===== src/rtl/delay_chain_pkg.sv =====
// Shared types and helpers for the clocked delay chain: FSM/mode encodings,
// LFSR feedback taps and a saturating accumulator.
package delay_chain_pkg;

    typedef enum logic [1:0] {
        ST_IDLE,
        ST_RUN,
        ST_DRAIN,
        ST_DONE
    } state_e;

    typedef enum logic [1:0] {
        MODE_TOGGLE = 2'd0,
        MODE_LFSR   = 2'd1,
        MODE_QUIET  = 2'd2
    } mode_e;

    // x^16+x^14+x^13+x^11+1, right-shifting form: feedback from bits 0,2,3,5
    localparam logic [15:0] LFSR_TAP_MASK = 16'h002D;

    function automatic logic [15:0] lfsr_step(input logic [15:0] cur);
        return {^(cur & LFSR_TAP_MASK), cur[15:1]};
    endfunction

    function automatic logic [63:0] sat_add(input logic [63:0] a,
                                            input logic [63:0] b,
                                            input logic [63:0] max_val);
        logic [64:0] sum;
        sum = {1'b0, a} + {1'b0, b};
        return (sum > {1'b0, max_val}) ? max_val : sum[63:0];
    endfunction

endpackage


===== src/rtl/delay_chain_lane.sv =====
// One lane: inject register, STAGES-deep shift register and a tap mux
// selecting which stage is observed.
module delay_chain_lane
    import delay_chain_pkg::*;
#(
    parameter int unsigned WIDTH  = 8,
    parameter int unsigned STAGES = 16,
    parameter int unsigned TAP_W  = 4
) (
    input  logic             clk,
    input  logic             rst_n,
    input  logic             clear,
    input  logic             load,
    input  logic             invert,
    input  logic [WIDTH-1:0] inject_word,
    input  logic [TAP_W-1:0] tap,
    output logic [WIDTH-1:0] tap_out
);

    logic [WIDTH-1:0] inject_q, inject_d;
    logic [WIDTH-1:0] stage_q [STAGES];
    logic [WIDTH-1:0] stage_d [STAGES];

    always_comb begin
        inject_d = inject_q;
        if (clear) begin
            inject_d = '0;
        end else if (load) begin
            inject_d = invert ? ~inject_q : inject_word;
        end
        stage_d[0] = clear ? '0 : inject_q;
        for (int unsigned i = 1; i < STAGES; i++) begin
            stage_d[i] = clear ? '0 : stage_q[i-1];
        end
    end

    always_ff @(posedge clk or negedge rst_n) begin
        if (!rst_n) begin
            inject_q <= '0;
            for (int unsigned i = 0; i < STAGES; i++) begin
                stage_q[i] <= '0;
            end
        end else begin
            inject_q <= inject_d;
            stage_q  <= stage_d;
        end
    end

    // Tap values beyond the last stage read as zero.
    always_comb begin
        tap_out = '0;
        for (int unsigned i = 0; i < STAGES; i++) begin
            if (tap == TAP_W'(i)) begin
                tap_out = stage_q[i];
            end
        end
    end

endmodule


===== src/rtl/clocked_delay_chain.sv =====
// Clocked activity generator: CHANNELS register pipelines fed from a
// selectable stimulus, with run control, transition and cycle counters.
module clocked_delay_chain
    import delay_chain_pkg::*;
#(
    parameter int unsigned WIDTH     = 8,
    parameter int unsigned STAGES    = 16,
    parameter int unsigned CHANNELS  = 4,
    parameter int unsigned CNT_W     = 32,
    parameter logic [15:0] LFSR_SEED = 16'hACE1
) (
    input  logic                          clk,
    input  logic                          rst_n,
    input  logic                          start,
    input  logic [1:0]                    mode,
    input  logic [CNT_W-1:0]              run_cycles,
    input  logic [$clog2(STAGES)-1:0]     tap_sel,
    output logic                          busy,
    output logic                          done,
    output logic [CHANNELS*WIDTH-1:0]     ch_out,
    output logic [CNT_W-1:0]              toggle_count,
    output logic [CNT_W-1:0]              cycle_count
);

    localparam int unsigned TAP_W   = $clog2(STAGES);
    localparam int unsigned DRAIN_W = $clog2(STAGES + 1);
    localparam int unsigned POP_W   = $clog2(CHANNELS * WIDTH + 1);
    localparam logic [63:0] CNT_MAX = 64'({CNT_W{1'b1}});

    state_e                      state_q, state_d;
    mode_e                       mode_q, mode_d;
    logic [TAP_W-1:0]            tap_q, tap_d;
    logic [CNT_W-1:0]            remain_q, remain_d;
    logic [DRAIN_W-1:0]          drain_q, drain_d;
    logic [15:0]                 lfsr_q, lfsr_d;
    logic [CNT_W-1:0]            tog_q, tog_d;
    logic [CNT_W-1:0]            cyc_q, cyc_d;
    logic [CHANNELS*WIDTH-1:0]   ch_prev_q, ch_prev_d;
    logic                        busy_q, busy_d;
    logic                        done_q, done_d;

    logic                        accept;
    logic                        load;
    logic                        in_busy;
    logic [CHANNELS*WIDTH-1:0]   ch_now;
    logic [CHANNELS*WIDTH-1:0]   diff;
    logic [POP_W-1:0]            flips;

    assign accept  = start && (state_q == ST_IDLE || state_q == ST_DONE);
    assign load    = (state_q == ST_RUN);
    assign in_busy = (state_q == ST_RUN) || (state_q == ST_DRAIN);

    for (genvar c = 0; c < CHANNELS; c++) begin : g_lane
        logic [WIDTH-1:0] word;

        always_comb begin
            word = '0;
            if (mode_q == MODE_LFSR) begin
                word = lfsr_q[WIDTH-1:0] ^ WIDTH'(c);
            end
        end

        delay_chain_lane #(
            .WIDTH (WIDTH),
            .STAGES(STAGES),
            .TAP_W (TAP_W)
        ) u_lane (
            .clk        (clk),
            .rst_n      (rst_n),
            .clear      (accept),
            .load       (load),
            .invert     (mode_q == MODE_TOGGLE),
            .inject_word(word),
            .tap        (tap_q),
            .tap_out    (ch_now[c*WIDTH +: WIDTH])
        );
    end

    always_comb begin
        diff  = ch_now ^ ch_prev_q;
        flips = '0;
        for (int unsigned i = 0; i < CHANNELS * WIDTH; i++) begin
            flips = flips + POP_W'(diff[i]);
        end
    end

    always_comb begin
        state_d   = state_q;
        mode_d    = mode_q;
        tap_d     = tap_q;
        remain_d  = remain_q;
        drain_d   = drain_q;
        lfsr_d    = lfsr_q;
        tog_d     = tog_q;
        cyc_d     = cyc_q;
        ch_prev_d = ch_prev_q;
        busy_d    = busy_q;
        done_d    = done_q;

        // Counters run on every RUN/DRAIN edge; the DRAIN tail lets the
        // last injected word reach any tap and be counted.
        if (in_busy) begin
            tog_d     = CNT_W'(sat_add(64'(tog_q), 64'(flips), CNT_MAX));
            cyc_d     = CNT_W'(sat_add(64'(cyc_q), 64'd1, CNT_MAX));
            ch_prev_d = ch_now;
        end

        case (state_q)
            ST_IDLE, ST_DONE: begin
                if (start) begin
                    mode_d    = (mode == 2'd3) ? MODE_QUIET : mode_e'(mode);
                    tap_d     = tap_sel;
                    remain_d  = run_cycles;
                    drain_d   = '0;
                    lfsr_d    = LFSR_SEED;
                    tog_d     = '0;
                    cyc_d     = '0;
                    ch_prev_d = '0;
                    busy_d    = 1'b1;
                    done_d    = 1'b0;
                    state_d   = (run_cycles == '0) ? ST_DRAIN : ST_RUN;
                end
            end
            ST_RUN: begin
                remain_d = remain_q - CNT_W'(1);
                lfsr_d   = lfsr_step(lfsr_q);
                if (remain_q == CNT_W'(1)) begin
                    state_d = ST_DRAIN;
                    drain_d = '0;
                end
            end
            ST_DRAIN: begin
                drain_d = drain_q + DRAIN_W'(1);
                if (drain_q == DRAIN_W'(STAGES)) begin
                    state_d = ST_DONE;
                    busy_d  = 1'b0;
                    done_d  = 1'b1;
                end
            end
            default: state_d = ST_IDLE;
        endcase
    end

    always_ff @(posedge clk or negedge rst_n) begin
        if (!rst_n) begin
            state_q   <= ST_IDLE;
            mode_q    <= MODE_TOGGLE;
            tap_q     <= '0;
            remain_q  <= '0;
            drain_q   <= '0;
            lfsr_q    <= LFSR_SEED;
            tog_q     <= '0;
            cyc_q     <= '0;
            ch_prev_q <= '0;
            busy_q    <= 1'b0;
            done_q    <= 1'b0;
        end else begin
            state_q   <= state_d;
            mode_q    <= mode_d;
            tap_q     <= tap_d;
            remain_q  <= remain_d;
            drain_q   <= drain_d;
            lfsr_q    <= lfsr_d;
            tog_q     <= tog_d;
            cyc_q     <= cyc_d;
            ch_prev_q <= ch_prev_d;
            busy_q    <= busy_d;
            done_q    <= done_d;
        end
    end

    assign busy         = busy_q;
    assign done         = done_q;
    assign ch_out       = ch_now;
    assign toggle_count = tog_q;
    assign cycle_count  = cyc_q;

endmodule


===== config.mk =====
export PLATFORM = ihp-sg13g2
export DESIGN_NAME = clocked_delay_chain
export DESIGN_NICKNAME = d
export VERILOG_FILES = /design/src/rtl/delay_chain_pkg.sv /design/src/rtl/delay_chain_lane.sv /design/src/rtl/clocked_delay_chain.sv
export SDC_FILE = /design/constraint.sdc
export NUM_CORES = 1
export LEC_CHECK = 0
export ABC_CLOCK_PERIOD_IN_PS = 3550
export BUFFER_PORTS_ARGS = -buffer_cell sg13g2_buf_2
export CAP_MARGIN = 15
export CORE_MARGIN = 20
export CORE_UTILIZATION = 30
export CTS_CLUSTER_SIZE = 4
export DETAILED_ROUTE_END_ITERATION = 10
export GPL_TIMING_DRIVEN = 0
export SLEW_MARGIN = 20
export SYNTH_ARGS = -nofsm -noshare
export SYNTH_HDL_FRONTEND = slang
export SYNTH_HIERARCHICAL = 1
export SYNTH_SLANG_ARGS = --single-unit

===== constraint.sdc =====
create_clock -name clk -period 3.55 [get_ports clk]
set_input_delay 0.1775 -clock clk [delete_from_list [all_inputs] [get_ports clk]]
set_output_delay 0.1775 -clock clk [all_outputs]
set_load 0.01 [all_outputs]

=== After elaboration in Yosys (flattened, before gate mapping) ===
Cells that the tools add are included.
W data, S select, Z words.

* Word-level logic and storage cells: 340
* Output and inout bits: 98
* Bits in registers: 703
* Input port bits: 41

* Magnitude comparators: 2
* $add $sub $neg: 35
* Bitwise gates (word level): 8
* Multiplexer cells: 174
* Reduce and logical (&&, ||, !) cells: 17
* Equality and inequality tests: 25

{| class="wikitable"
|+ Operators with widths
! operator !! number
|-
| $mux W8 || 144
|-
| $mux W32 || 12
|-
| $add A6 B1 Y6 || 26
|-
| $gt A33 B32 Y1 const B || 2
|-
| $pmux W32 S2 || 1
|-
| $add A32 B1 Y33 const B || 1
|-
| $add A32 B6 Y33 || 1
|-
| $eq A32 B1 Y1 const B || 1
|-
| $eq A4 B4 Y1 const B || 8
|-
| $logic_not A32 Y1 || 1
|-
| $not A8 Y8 || 4
|-
| $pmux W16 S2 || 1
|-
| $sub A32 B1 Y32 const B || 1
|-
| $xor A32 B32 Y32 || 1
|-
| $eq A4 B3 Y1 const B || 4
|-
| $mux W16 || 1
|-
| $reduce_xor A16 Y1 || 1
|-
| $pmux W5 S3 || 1
|-
| $mux W2 || 5
|-
| $mux W5 || 2
|-
| $eq A4 B2 Y1 const B || 2
|-
| $add A5 B1 Y6 || 1
|-
| $eq A2 B2 Y1 const B || 3
|-
| $pmux W2 S3 || 1
|-
| other kinds (22) || 36
|}

=== Longest topological paths before layout ===
Gate-level depths: netlist of run 1.

* Depth in word-level cells: 55
* Gate-level depth with buffers: 27
* Depth with buffers taken out: 21

=== By module ===
Netlist of run 1, hierarchy kept.

{| class="wikitable"
|+ Modules (own cells, without submodules)
! module !! cells an instance !! seq. area each (um2) !! area each (um2) !! instances
|-
| delay_chain_lane at g_lane[1].u_lane ... || 529 || 6662.5 || 10749.0 || 3
|-
| clocked_delay_chain || 1155 || 7789.2 || 17237.5 || 1
|-
| delay_chain_lane at g_lane[0].u_lane || 518 || 6662.5 || 10546.0 || 1
|}

=== Least setup slack after synthesis of run 1 ===
Ideal clock, no wire load.

* Path kind: register -> register
* From: register tap_q[3]
* To: register tog_q[30] (netlist: toggle_count[30])
* Stages on the path, launching flop included: 27
* Data required time: 3.412 ns
* Library setup time: 0.138 ns
* Path slack: -0.245 ns
* Clock period less this slack: 3.795 ns
* Buffers on the path: 5
* Arrival: 3.657 ns
* Cells stage by stage: dfrbpq_1 -> buf_16 -> buf_8 -> mux2_1 -> a22oi_1 -> nor2_1 -> a22oi_1 -> nand4_1 -> xnor2_1 -> o21ai_1 -> nand2_1 -> xnor2_1 -> xnor2_1 -> xnor2_1 -> a21oi_1 -> or2_1 -> buf_2 -> xnor2_1 -> nand2_1 -> a221oi_1 -> nor2b_1 -> a22oi_1 -> a221oi_1 -> buf_4 -> buf_16 -> nand4_1 -> a221oi_1

* Elaborated cells between the ends (all ways): 118
* Those cells by class: add/sub: 32; order compare: 1; eq/ne: 15; mux: 68; bitwise: 1; reduce/logical: 1

{| class="wikitable"
|+ RTL lines
! what !! line !! text
|-
| from (decl) || clocked_delay_chain.sv:32 || <nowiki>logic [TAP_W-1:0] tap_q, tap_d;</nowiki>
|-
| from (signal assigned) || clocked_delay_chain.sv:160 || <nowiki>tap_q <= tap_d;</nowiki>
|-
| $logic_not A4 Y1 || delay_chain_lane.sv:53 || <nowiki>if (tap == TAP_W'(i)) begin</nowiki>
|-
| $mux W8 (15 in a row) || delay_chain_lane.sv:53 ||
|-
| $mux W8 * || delay_chain_lane.sv:53 ||
|-
| named net ch_out[6] || clocked_delay_chain.sv:20 || <nowiki>output logic [CHANNELS*WIDTH-1:0] ch_out,</nowiki>
|-
| $xor A32 B32 Y32 * || clocked_delay_chain.sv:80 || <nowiki>diff = ch_now ^ ch_prev_q;</nowiki>
|-
| $add A6 B1 Y6 * (26 in a row) || clocked_delay_chain.sv:83 || <nowiki>flips = flips + POP_W'(diff[i]);</nowiki>
|-
| $add A32 B6 Y33 * || delay_chain_pkg.sv:29 || <nowiki>sum = {1'b0, a} + {1'b0, b};</nowiki>
|-
| $gt A33 B32 Y1 || delay_chain_pkg.sv:30 || <nowiki>return (sum > {1'b0, max_val}) ? max_val : sum[63:0];</nowiki>
|-
| $mux W32 * || delay_chain_pkg.sv:30 ||
|-
| $mux W32 * || clocked_delay_chain.sv:102 || <nowiki>if (in_busy) begin</nowiki>
|-
| $mux W32 || clocked_delay_chain.sv:110 || <nowiki>if (start) begin</nowiki>
|-
| $mux W32 * || clocked_delay_chain.sv:108 || <nowiki>case (state_q)</nowiki>
|-
| named net tog_d[30] || clocked_delay_chain.sv:36 || <nowiki>logic [CNT_W-1:0] tog_q, tog_d;</nowiki>
|-
| to (signal assigned) || clocked_delay_chain.sv:164 || <nowiki>tog_q <= tog_d;</nowiki>
|-
| to (decl) || clocked_delay_chain.sv:36 ||
|}

The timed path passes the listed nets; every way through them passes the cells marked *.
A chain may end at the register's enable or synchronous reset.

=== Worst setup path after layout of run 1 ===
* From: register tap_q[1]
* To: register tog_q[18] (netlist: toggle_count[18])

* Cells in the longest elaborated chain, start to end: 55
* Elaborated cells between the ends (all ways): 118
* Those cells by class: add/sub: 32; order compare: 1; eq/ne: 15; mux: 68; bitwise: 1; reduce/logical: 1

{| class="wikitable"
|+ RTL lines
! what !! line
|-
| $logic_not A4 Y1 || delay_chain_lane.sv:53
|-
| $mux W8 (16 in a row) || delay_chain_lane.sv:53
|-
| $xor A32 B32 Y32 * || clocked_delay_chain.sv:80
|-
| $add A1 B1 Y2 || clocked_delay_chain.sv:83
|-
| $add A2 B1 Y3 || clocked_delay_chain.sv:83
|-
| $add A3 B1 Y4 || clocked_delay_chain.sv:83
|-
| $add A4 B1 Y5 || clocked_delay_chain.sv:83
|-
| $add A5 B1 Y6 || clocked_delay_chain.sv:83
|-
| $add A6 B1 Y6 (25 in a row) || clocked_delay_chain.sv:83
|-
| $add A6 B1 Y6 * || clocked_delay_chain.sv:83
|-
| $add A32 B6 Y33 * || delay_chain_pkg.sv:29
|-
| $gt A33 B32 Y1 || delay_chain_pkg.sv:30
|-
| $mux W32 * || delay_chain_pkg.sv:30
|-
| $mux W32 * || clocked_delay_chain.sv:102
|-
| $mux W32 || clocked_delay_chain.sv:110
|-
| $mux W32 * || clocked_delay_chain.sv:108
|-
| named net tog_d[18] || clocked_delay_chain.sv:36
|}

Marks and branches as above.

==> flow_metrics.tcl, run 1 <==
set metrics [dict create \
    io_pins 139 \
    grt_start_max_net_pins 17 \
    cts_made_buffers 225 \
    synthesis.area_sq_mm 0.0600 \
    synth_seq_cells 703 \
    cp-start-kind "register" \
    first_pass_iters 5 \
    nFillCells 11600 \
    die_y_um 487 \
    start_util_pct 30.4 \
    detailroute.via_count 28800 \
    synth_ff_type "dfrbpq_1" \
    drt_iter0_drc 2212 \
    synth_nets 3301 \
    num_rows 117 \
    die_x_um 487 \
    slew_headroom_pct 77.3 \
    clock.fmax_mhz 227 \
    hpwl_um 114000 \
    clock_latency_ps 440 \
    dp.cells 3708 \
    wl_per_cell_um 38.1 \
    required_ps 3810 \
    die-area_sq_mm 0.238 \
    grt.total_usage_pct 8.46 \
    hold_path_class "input port to register" \
    endpoint_kind "register" \
    grt_pass1_wl_um 230000 \
    hold_violations 0 \
    timing.final.ws_setup_ps -858 \
    synth.area.top_cells "dfrbpq_1 57%, nor2b_1 8.8%, o21ai_1 3.7%, mux2_1 3.0%, a22oi_1 2.9%" \
    cts_tree "done" \
    yosysUniqueCellTypes 36 \
    synth_area_leader_cell "dfrbpq_1" \
    outcome "complete, but fails checks" \
    cap_viol_max_count 0 \
    cts.htree.levels 5 \
    grtUsagemetal3_pct 13.5 \
    fin_crit_sh_pct 124 \
    path_max_fanout 8 \
    clock_skew_ps 50.7 \
    vias_per_cell 6.88 \
    rsz0062_at_grt "true" \
    clkSinkCount 703 \
    worst_pin_slew_ps 570 \
    ys_seq_area_share_pct 57.4 \
    cp_top_family "buffers and inverters" \
    avgSynthCellArea_sq_um 18.4 \
    violations "max-fanout violations, negative setup slack" \
    yosysMostFrequentCell "dfrbpq_1" \
    drc 0 \
    io_buffers 137 \
    grt_pass1_vias 28200 \
    crit_path_frequent_cell "xnor2_1" \
    antenna_found_initial 1 \
    grt_most_used_layer "Metal2" \
    grt.overflow.total 0 \
    ctsRootBufferMaster "buf_16" \
    path_class "register to register" \
    synth_common_cells "703 x dfrbpq_1, 585 x nor2b_1, 247 x o21ai_1, 198 x nand2_1, 179 x a21oi_1" \
    n_tap_cell 0 \
    synth_top_area_share_pct 57.4 \
    layout-drive-gt1-share_pct 16.5 \
    fin_area_sq_mm 0.0786 \
    core_area_sq_mm 0.198 \
    placed_area_sq_mm 0.0636 \
    cp_slowest_cell "a221oi_1" \
    finalNonFillerCells 4181 \
    netlist_instances 3260 \
    path_clk_slew_ps 20 \
    yosys_warnings 7 \
    slowest_delay_ps 270 \
    finalMaxSlewViolations 0 \
    use_metal4_pct 1.04 \
    clockBufferDepth 4 \
    diodes 0 \
    drv_fanout 1 \
    final_nets 4202 \
    ant_nets 0 \
    setup_viol 32 \
    critPathArrivalTime_ps 4660 \
    place_congestion 0.499 \
    syn2layout_area_growth_pct 30.9 \
    fin_crit_ps 4410 \
    drt-total-wl_um 159000 \
    worst-path-buf-inv 14 \
    metal2_usage_pct 20.0 \
]
[worst register-to-register path: cells and delay by family, from the launching register on]
kind                      cells  stage delay [ps]
and+or+nand+nor               3              260
xor gates and xnor gates      8             1160
buffers and inverters        14             1510
DFF                           1              240
AOI/OAI and AO/OA             8             1060
[per-stage QoR]
| step | hold WS [ps] | TNS, ps | utilization [%] | setup WS (ps) |
|---|---|---|---|---|
| 6_report | 82.4 | -24090 | 39.8 | -858 |
| 5_1_grt | 49.9 | -31080 | 39.8 | -1100 |
| 4_1_cts | 2.91 | -14430 | 39.6 | -549 |
| 3_5_place_dp | 260 | -66990 | 32.2 | -2410 |
| 3_3_place_gp | 257 | -3774300 | 31.0 | -5550 |
| 2_1_floorplan | 255 | -86.5 | - | -34.9 |
[state kept, by name (all words and copies together) (netlist names), 2 cells and up]
register / count
remain_q: 32
lfsr_q: 16
g_lane.u_lane/inject_q: 32
g_lane.u_lane/stage_q: 512
drain_q: 5
cycle_count: 32
state_q: 2
tap_q: 4
ch_prev_q: 32
mode_q: 2
toggle_count: 32
[routing by layer]
layer | wire (um) | share of wire (%) | vias up
Metal1 | - | - | 13600
Metal3 | 70000 | 44 | 1404
Metal2 | 75900 | 48 | 13700
Metal5 | 296 | 0.19 | -
Metal4 | 12900 | 8.1 | 33
[kinds of logic after synthesis]
group	after synthesis	share of synthesized area (%)
multiplexers	103	3.25
AND/OR/NAND/NOR	1373	20.2
buffers and inverters	312	5.46
XOR/XNOR	97	2.35
AO/OA/AOI/OAI	672	11.3
flip-flops	703	57.4
[final cells by class]
class,instances,area (sq um),share of cell area [%]
Timing Repair Buffer,676,7010,8.92
Buffer,226,3140,4.00
Sequential cell,703,34400,43.8
Clock buffer,246,11000,14.0
Inverter,84,490,0.623
Clock inverter,1,5.44,0.00693
Multi-Input combinational cell,2245,22500,28.7
[worst paths after layout]
kind                                          startpoint                             to  slack (ps)  depth (start not counted)
max                                             tap_q[1]               toggle_count[18]        -860                         33
max reg2reg                                     tap_q[1]               toggle_count[18]        -860                         33
max in group asynchronous                          rst_n  g_lane[0].u_lane/stage_q[123]        1970                          7
min in group asynchronous                          rst_n   g_lane[1].u_lane/stage_q[17]         520                          3
min                                       run_cycles[15]                   remain_q[15]          80                          5
min reg2reg                g_lane[2].u_lane/stage_q[114]  g_lane[2].u_lane/stage_q[106]         230                          1
[layout by cell type, fill, tap and decap left out, types with 60 or more instances in the layout]
cell type,count
inv_1,71
a22oi_1,162
nor2_1,157
and2_1,88
buf_1,521
o21ai_1,247
dfrbpq_1,699
nand3_1,99
mux2_1,99
buf_16,278
a221oi_1,66
nor2b_1,580
buf_2,203
a21oi_1,169
xnor2_1,81
buf_8,79
nand2b_1,60
nand2_1,191
[repair_timing]
action,4_1_cts,5_1_grt
endpoints found under the hold margin,27,0
setup endpoints to repair,32,98
setup buffers,179,34
resized for setup,251,19
hold buffers,28,0
pin swaps,100,41
Power of run 1 is left out: the tool's default activity adds up to more than one toggle a clock period on the data nets, which glitch-free logic cannot reach.
==> run 2: changes to the inputs <==
--- a/config.mk
+++ b/config.mk
@@ -10,6 +10,7 @@
 export CAP_MARGIN = 15
 export CORE_MARGIN = 20
 export CORE_UTILIZATION = 30
+export CTS_BUF_LIST = sg13g2_buf_8
 export CTS_CLUSTER_SIZE = 4
 export DETAILED_ROUTE_END_ITERATION = 10
 export GPL_TIMING_DRIVEN = 0
==> run 2 against run 1 <==
The flow still finishes with violations (max-fanout violations, negative setup slack). Setup slack better by 78 ps. Fmax is 1.8% higher. Die area stayed put. First-iteration DRC count rose by 0.90%. Cell area is 6.7% lower. Core utilization decreased by 2.7 points.
==> flow_metrics.tcl, run 2 (same netlist as run 1, synthesis figures left out) <==
set metrics [dict create \
    antenna_found_initial 1 \
    clock.fmax_mhz 231 \
    path_clk_slew_ps 30 \
    die_y_um 487 \
    io_buffers 137 \
    cts.htree.levels 5 \
    layout_common_cells "699 x dfrbpq_1, 581 x nor2b_1, 532 x buf_1, 305 x buf_8, 247 x o21ai_1" \
    vias_per_cell 6.84 \
    ctsRootBufferMaster "buf_8" \
    min_to "state_q[1]" \
    drv_fanout 1 \
    crit_path_frequent_cell "xnor2_1" \
    final_common_cell "dfrbpq_1" \
    violations "max-fanout violations, negative setup slack" \
    cp_slowest_cell "o21ai_1" \
    syn2layout_area_growth_pct 22.1 \
    finalMaxSlewViolations 0 \
    diodes 0 \
    reg2reg_from "tap_q[1]" \
    hold_path_class "input port to register" \
    cts_tree "done" \
    grtUsagemetal3_pct 13.5 \
    drt-total-wl_um 158000 \
    hold_violations 0 \
    critPathArrivalTime_ps 4650 \
    grt_pass1_vias 28000 \
    whs_path_depth 4 \
    num_rows 117 \
    hp-start "start" \
    final_nets 4232 \
    placed_area_sq_mm 0.0636 \
    grt.overflow.total 0 \
    setup_viol 32 \
    fin_area_sq_mm 0.0733 \
    path_max_fanout 8 \
    cts_made_buffers 225 \
    core_area_sq_mm 0.198 \
    top_register "g_lane.u_lane/stage_q" \
    post-place-ws_ps -2410 \
    clock_latency_ps 460 \
    largest_reg_flops 512 \
    clkSinkCount 703 \
    hpwl_um 114000 \
    grt_pass1_wl_um 227000 \
    rsz0062_at_grt "true" \
    fin_crit_sh_pct 122 \
    r2r_end "toggle_count[13]" \
    outcome "complete, but fails checks" \
    drc 0 \
    place_congestion 0.499 \
    slew_headroom_pct 73.7 \
    nFillCells 12100 \
    die_x_um 487 \
    slowest_delay_ps 220 \
    die-area_sq_mm 0.238 \
    metal2_usage_pct 19.8 \
    timing.final.ws_setup_ps -781 \
    first_pass_iters 5 \
    n_tap_cell 0 \
    grt_most_used_layer "Metal2" \
    grt.total_usage_pct 8.36 \
    reg2regPathDepth 32 \
    reg2reg_slack_ps -780 \
    layout-drive-gt1-share_pct 16.7 \
    holdWs_ps 151 \
    clock_skew_ps 16.6 \
    worst_pin_slew_ps 658 \
    cap_viol_max_count 0 \
    wl_per_cell_um 37.4 \
    endpoint_kind "register" \
    path_class "register to register" \
    detailroute.via_count 28800 \
    io_pins 139 \
    use_metal4_pct 0.757 \
    grt_start_max_net_pins 17 \
    start_util_pct 30.4 \
    fin_crit_ps 4330 \
    cp-start-kind "register" \
    setup_tns_ps -22110 \
    cp_top_family "buffers and inverters" \
    worst-path-buf-inv 14 \
    drt_iter0_drc 2232 \
    required_ps 3870 \
    clockBufferDepth 4 \
    ant_nets 0 \
]
==> run 2: changes by cell type in the layout (fill, tap and decap cells not counted), moves of 3 or more <==
| cell | delta |
|---|---|
| a21oi_1 | -4 |
| buf_8 | +226 |
| buf_4 | +8 |
| a21oi_2 | +4 |
| buf_2 | +15 |
| buf_1 | +11 |
| inv_1 | +5 |
| buf_16 | -246 |
| nand2_1 | -3 |
| dlygate4sd3_1 | +11 |
| nand2_2 | +3 |
==> run 2: worst max-delay path by stage <==
stage                     slack, ps     start               end  cells past startpoint
after floorplan                 -30  tap_q[3]  toggle_count[30]                     26
after global placement        -5550     rst_n   cycle_count[30]                      1
after detailed placement      -2410  tap_q[0]  toggle_count[14]                     30
after CTS                      -680  tap_q[0]   toggle_count[1]                     43
after global routing          -1010  tap_q[3]  toggle_count[30]                     31
final                          -780  tap_q[1]  toggle_count[13]                     32
==> run 2: what timing repair did <==
item,in CTS,in global routing
hold endpoints to repair,38,0
endpoints found under the setup margin,32,128
resized for setup,205,55
hold buffers,39,0
pin swaps,93,70
setup buffers,199,78
==> run 2: area by class of cell <==
type / instances / area [sq um] / area share, %
flip-flops and latches: 703 / 34400 / 47.0
multi-input cells: 2245 / 22600 / 30.8
repair buffers: 708 / 7170 / 9.77
clock buffers: 241 / 5680 / 7.75
plain buffers: 224 / 2950 / 4.03
inverters: 84 / 483 / 0.658
clock inverters: 6 / 32.7 / 0.0445
==> run 2: stage by stage <==
| stage | std cells | utilization, % |
|---|---|---|
| after floorplan | 3260 | - |
| after global placement | 3397 | 31.0 |
| after detailed placement | 3708 | 32.2 |
| after CTS | 4184 | 36.8 |
| after global routing | 4211 | 37.1 |
| final | 4211 | 37.1 |
==> run 2: metal layers <==
| metal | part of all wire [%] | wire (um) |
|---|---|---|
| Metal2 | 48 | 75400 |
| Metal3 | 45 | 70200 |
| Metal4 | 7.5 | 11800 |
| Metal5 | 0.13 | 209 |
==> run 2: worst min-delay path, stage by stage <==
cell,delay [ps]
buf_1,140
nand2_1,110
o21ai_1,60
o21ai_1,50
Power of run 2 is left out for the same reason.
==> run 3: changes to the inputs <==
--- a/config.mk
+++ b/config.mk
@@ -14,6 +14,7 @@
 export CTS_CLUSTER_SIZE = 4
 export DETAILED_ROUTE_END_ITERATION = 10
 export GPL_TIMING_DRIVEN = 0
+export RECOVER_POWER = 25
 export SLEW_MARGIN = 20
 export SYNTH_ARGS = -nofsm -noshare
 export SYNTH_HDL_FRONTEND = slang
==> run 3 against run 2 <==
The run still ends with max-fanout violations, negative setup slack unresolved. Clock skew rose by 1.3 ps. Hold slack improved by 5.2 ps. Via count fell by 0.33%. Critical path depth did not move. Register-to-register slack barely moved. Fmax rose by 0.20%. Core utilization fell by 0.060 points. Sequential cell count did not move. Critical path type unchanged.
==> flow_metrics.tcl, run 3 (same netlist as run 1, synthesis figures left out) <==
set metrics [dict create \
    outcome "complete, but fails checks" \
    violations "max-fanout violations, negative setup slack" \
    endpoint_kind "register" \
    drt-total-wl_um 158000 \
    r2r_end "toggle_count[13]" \
    path_max_fanout 8 \
    io_pins 139 \
    setup_viol 32 \
    detailroute.via_count 28700 \
    cap_viol_max_count 0 \
    hp-start "start" \
    grt_pass1_wl_um 227000 \
    clock.fmax_mhz 231 \
    vias_per_cell 6.82 \
    drt_iter0_drc 2235 \
    n_tap_cell 0 \
    worst_pin_slew_ps 586 \
    num_rows 117 \
    grt_pass1_vias 28000 \
    die-area_sq_mm 0.238 \
    hpwl_um 114000 \
    die_y_um 487 \
    wl_metal3_um 70200 \
    finalMaxSlewViolations 0 \
    diodes 0 \
    post-place-ws_ps -2410 \
    cp-endpoint "toggle_count[13]" \
    cp-start-kind "register" \
    dr_wl_metal4_um 11600 \
    cp_slowest_cell "o21ai_1" \
    fin_crit_sh_pct 122 \
    hold_path_class "input port to register" \
    largest_reg_flops 512 \
    start_util_pct 30.4 \
    cp.depth 32 \
    top_register "g_lane.u_lane/stage_q" \
    clock_skew_ps 17.8 \
    timing.final.ws_setup_ps -772 \
    fin_crit_ps 4320 \
    reg2regPathDepth 32 \
    clockBufferDepth 4 \
    ant_nets 0 \
    final_common_cell "dfrbpq_1" \
    crit_path_frequent_cell "xnor2_1" \
    cts_tree "done" \
    die_x_um 487 \
    cp_top_family "buffers and inverters" \
    worst-path-buf-inv 14 \
    layout-drive-gt1-share_pct 15.2 \
    core_area_sq_mm 0.198 \
    drc 0 \
    path_clk_slew_ps 30 \
    place_congestion 0.499 \
    grt_start_max_net_pins 17 \
    slew_headroom_pct 76.6 \
    critPathArrivalTime_ps 4640 \
    syn2layout_area_growth_pct 21.9 \
    cts_made_buffers 225 \
    path_class "register to register" \
    antenna_found_initial 1 \
    rsz0062_at_grt "true" \
    wl_per_cell_um 37.4 \
    reg2reg_from "tap_q[1]" \
    final_core_util_pct 37.0 \
    final_nets 4232 \
    grt.overflow.total 0 \
    layout_common_cells "699 x dfrbpq_1, 597 x buf_1, 581 x nor2b_1, 305 x buf_8, 247 x o21ai_1" \
    ctsRootBufferMaster "buf_8" \
    clock_latency_ps 460 \
    grt.total_usage_pct 8.36 \
    wl_metal2_um 75600 \
    setup_tns_ps -21760 \
    cts.htree.levels 5 \
    io_buffers 137 \
    clkSinkCount 703 \
    dp.cells 3708 \
    first_pass_iters 5 \
    drv_fanout 1 \
    crit_start "tap_q[1]" \
    finalNonFillerCells 4211 \
    reg2reg_slack_ps -770 \
    hold_violations 0 \
    slowest_delay_ps 220 \
    required_ps 3870 \
]
-- run 3: how the worst min path moves through the flow --
stage                     depth (start not counted)                            end
after floorplan                                   1    g_lane[1].u_lane/stage_q[6]
after global placement                            1  g_lane[1].u_lane/stage_q[102]
after detailed placement                          1  g_lane[1].u_lane/stage_q[105]
after CTS                                         4                     state_q[1]
after global routing                              4                     state_q[1]
final                                             4                     state_q[1]
-- run 3: area by class of cell --
class	count	area, sq um
plain buffers	224	2950
clock buffers	241	5680
clock inverters	6	32.7
fillers	12200	124000
inverters	84	483
multi-input cells	2245	22600
flip-flops and latches	703	34400
repair buffers	708	7050
-- run 3: metrics by stage --
| stage | area (sq um) | hold slack, ps |
|---|---|---|
| final | 73200 | 156 |
| after global routing | 73200 | 111 |
| after CTS | 72700 | 92.7 |
| after detailed placement | 63600 | 260 |
| after global placement | 61300 | 257 |
| after floorplan | 60100 | 255 |
-- run 3: worst min-delay path, delay by kind of cell --
kind,cells,cell delay [ps]
buffers and inverters,1,150
AND/OR/NAND/NOR,1,110
AO/OA/AOI/OAI,2,110
-- run 3: repair_timing --
item | CTS | global route
hold buffers | 39 | 0
gates resized for setup | 205 | 55
setup buffers | 199 | 78
hold endpoints to repair | 38 | 0
pin swaps | 93 | 70
setup endpoints to repair | 32 | 128
-- run 3: layer usage --
metal / vias to the layer above / global-route usage [%] / part of all wire (%)
Metal1: 13700 / - / -
Metal2: 13700 / 19.8 / 48
Metal3: 1298 / 13.5 / 45
Metal4: 41 / 0.757 / 7.3
Metal5: - / 0 / 0.16
Power of run 3 is left out for the same reason.
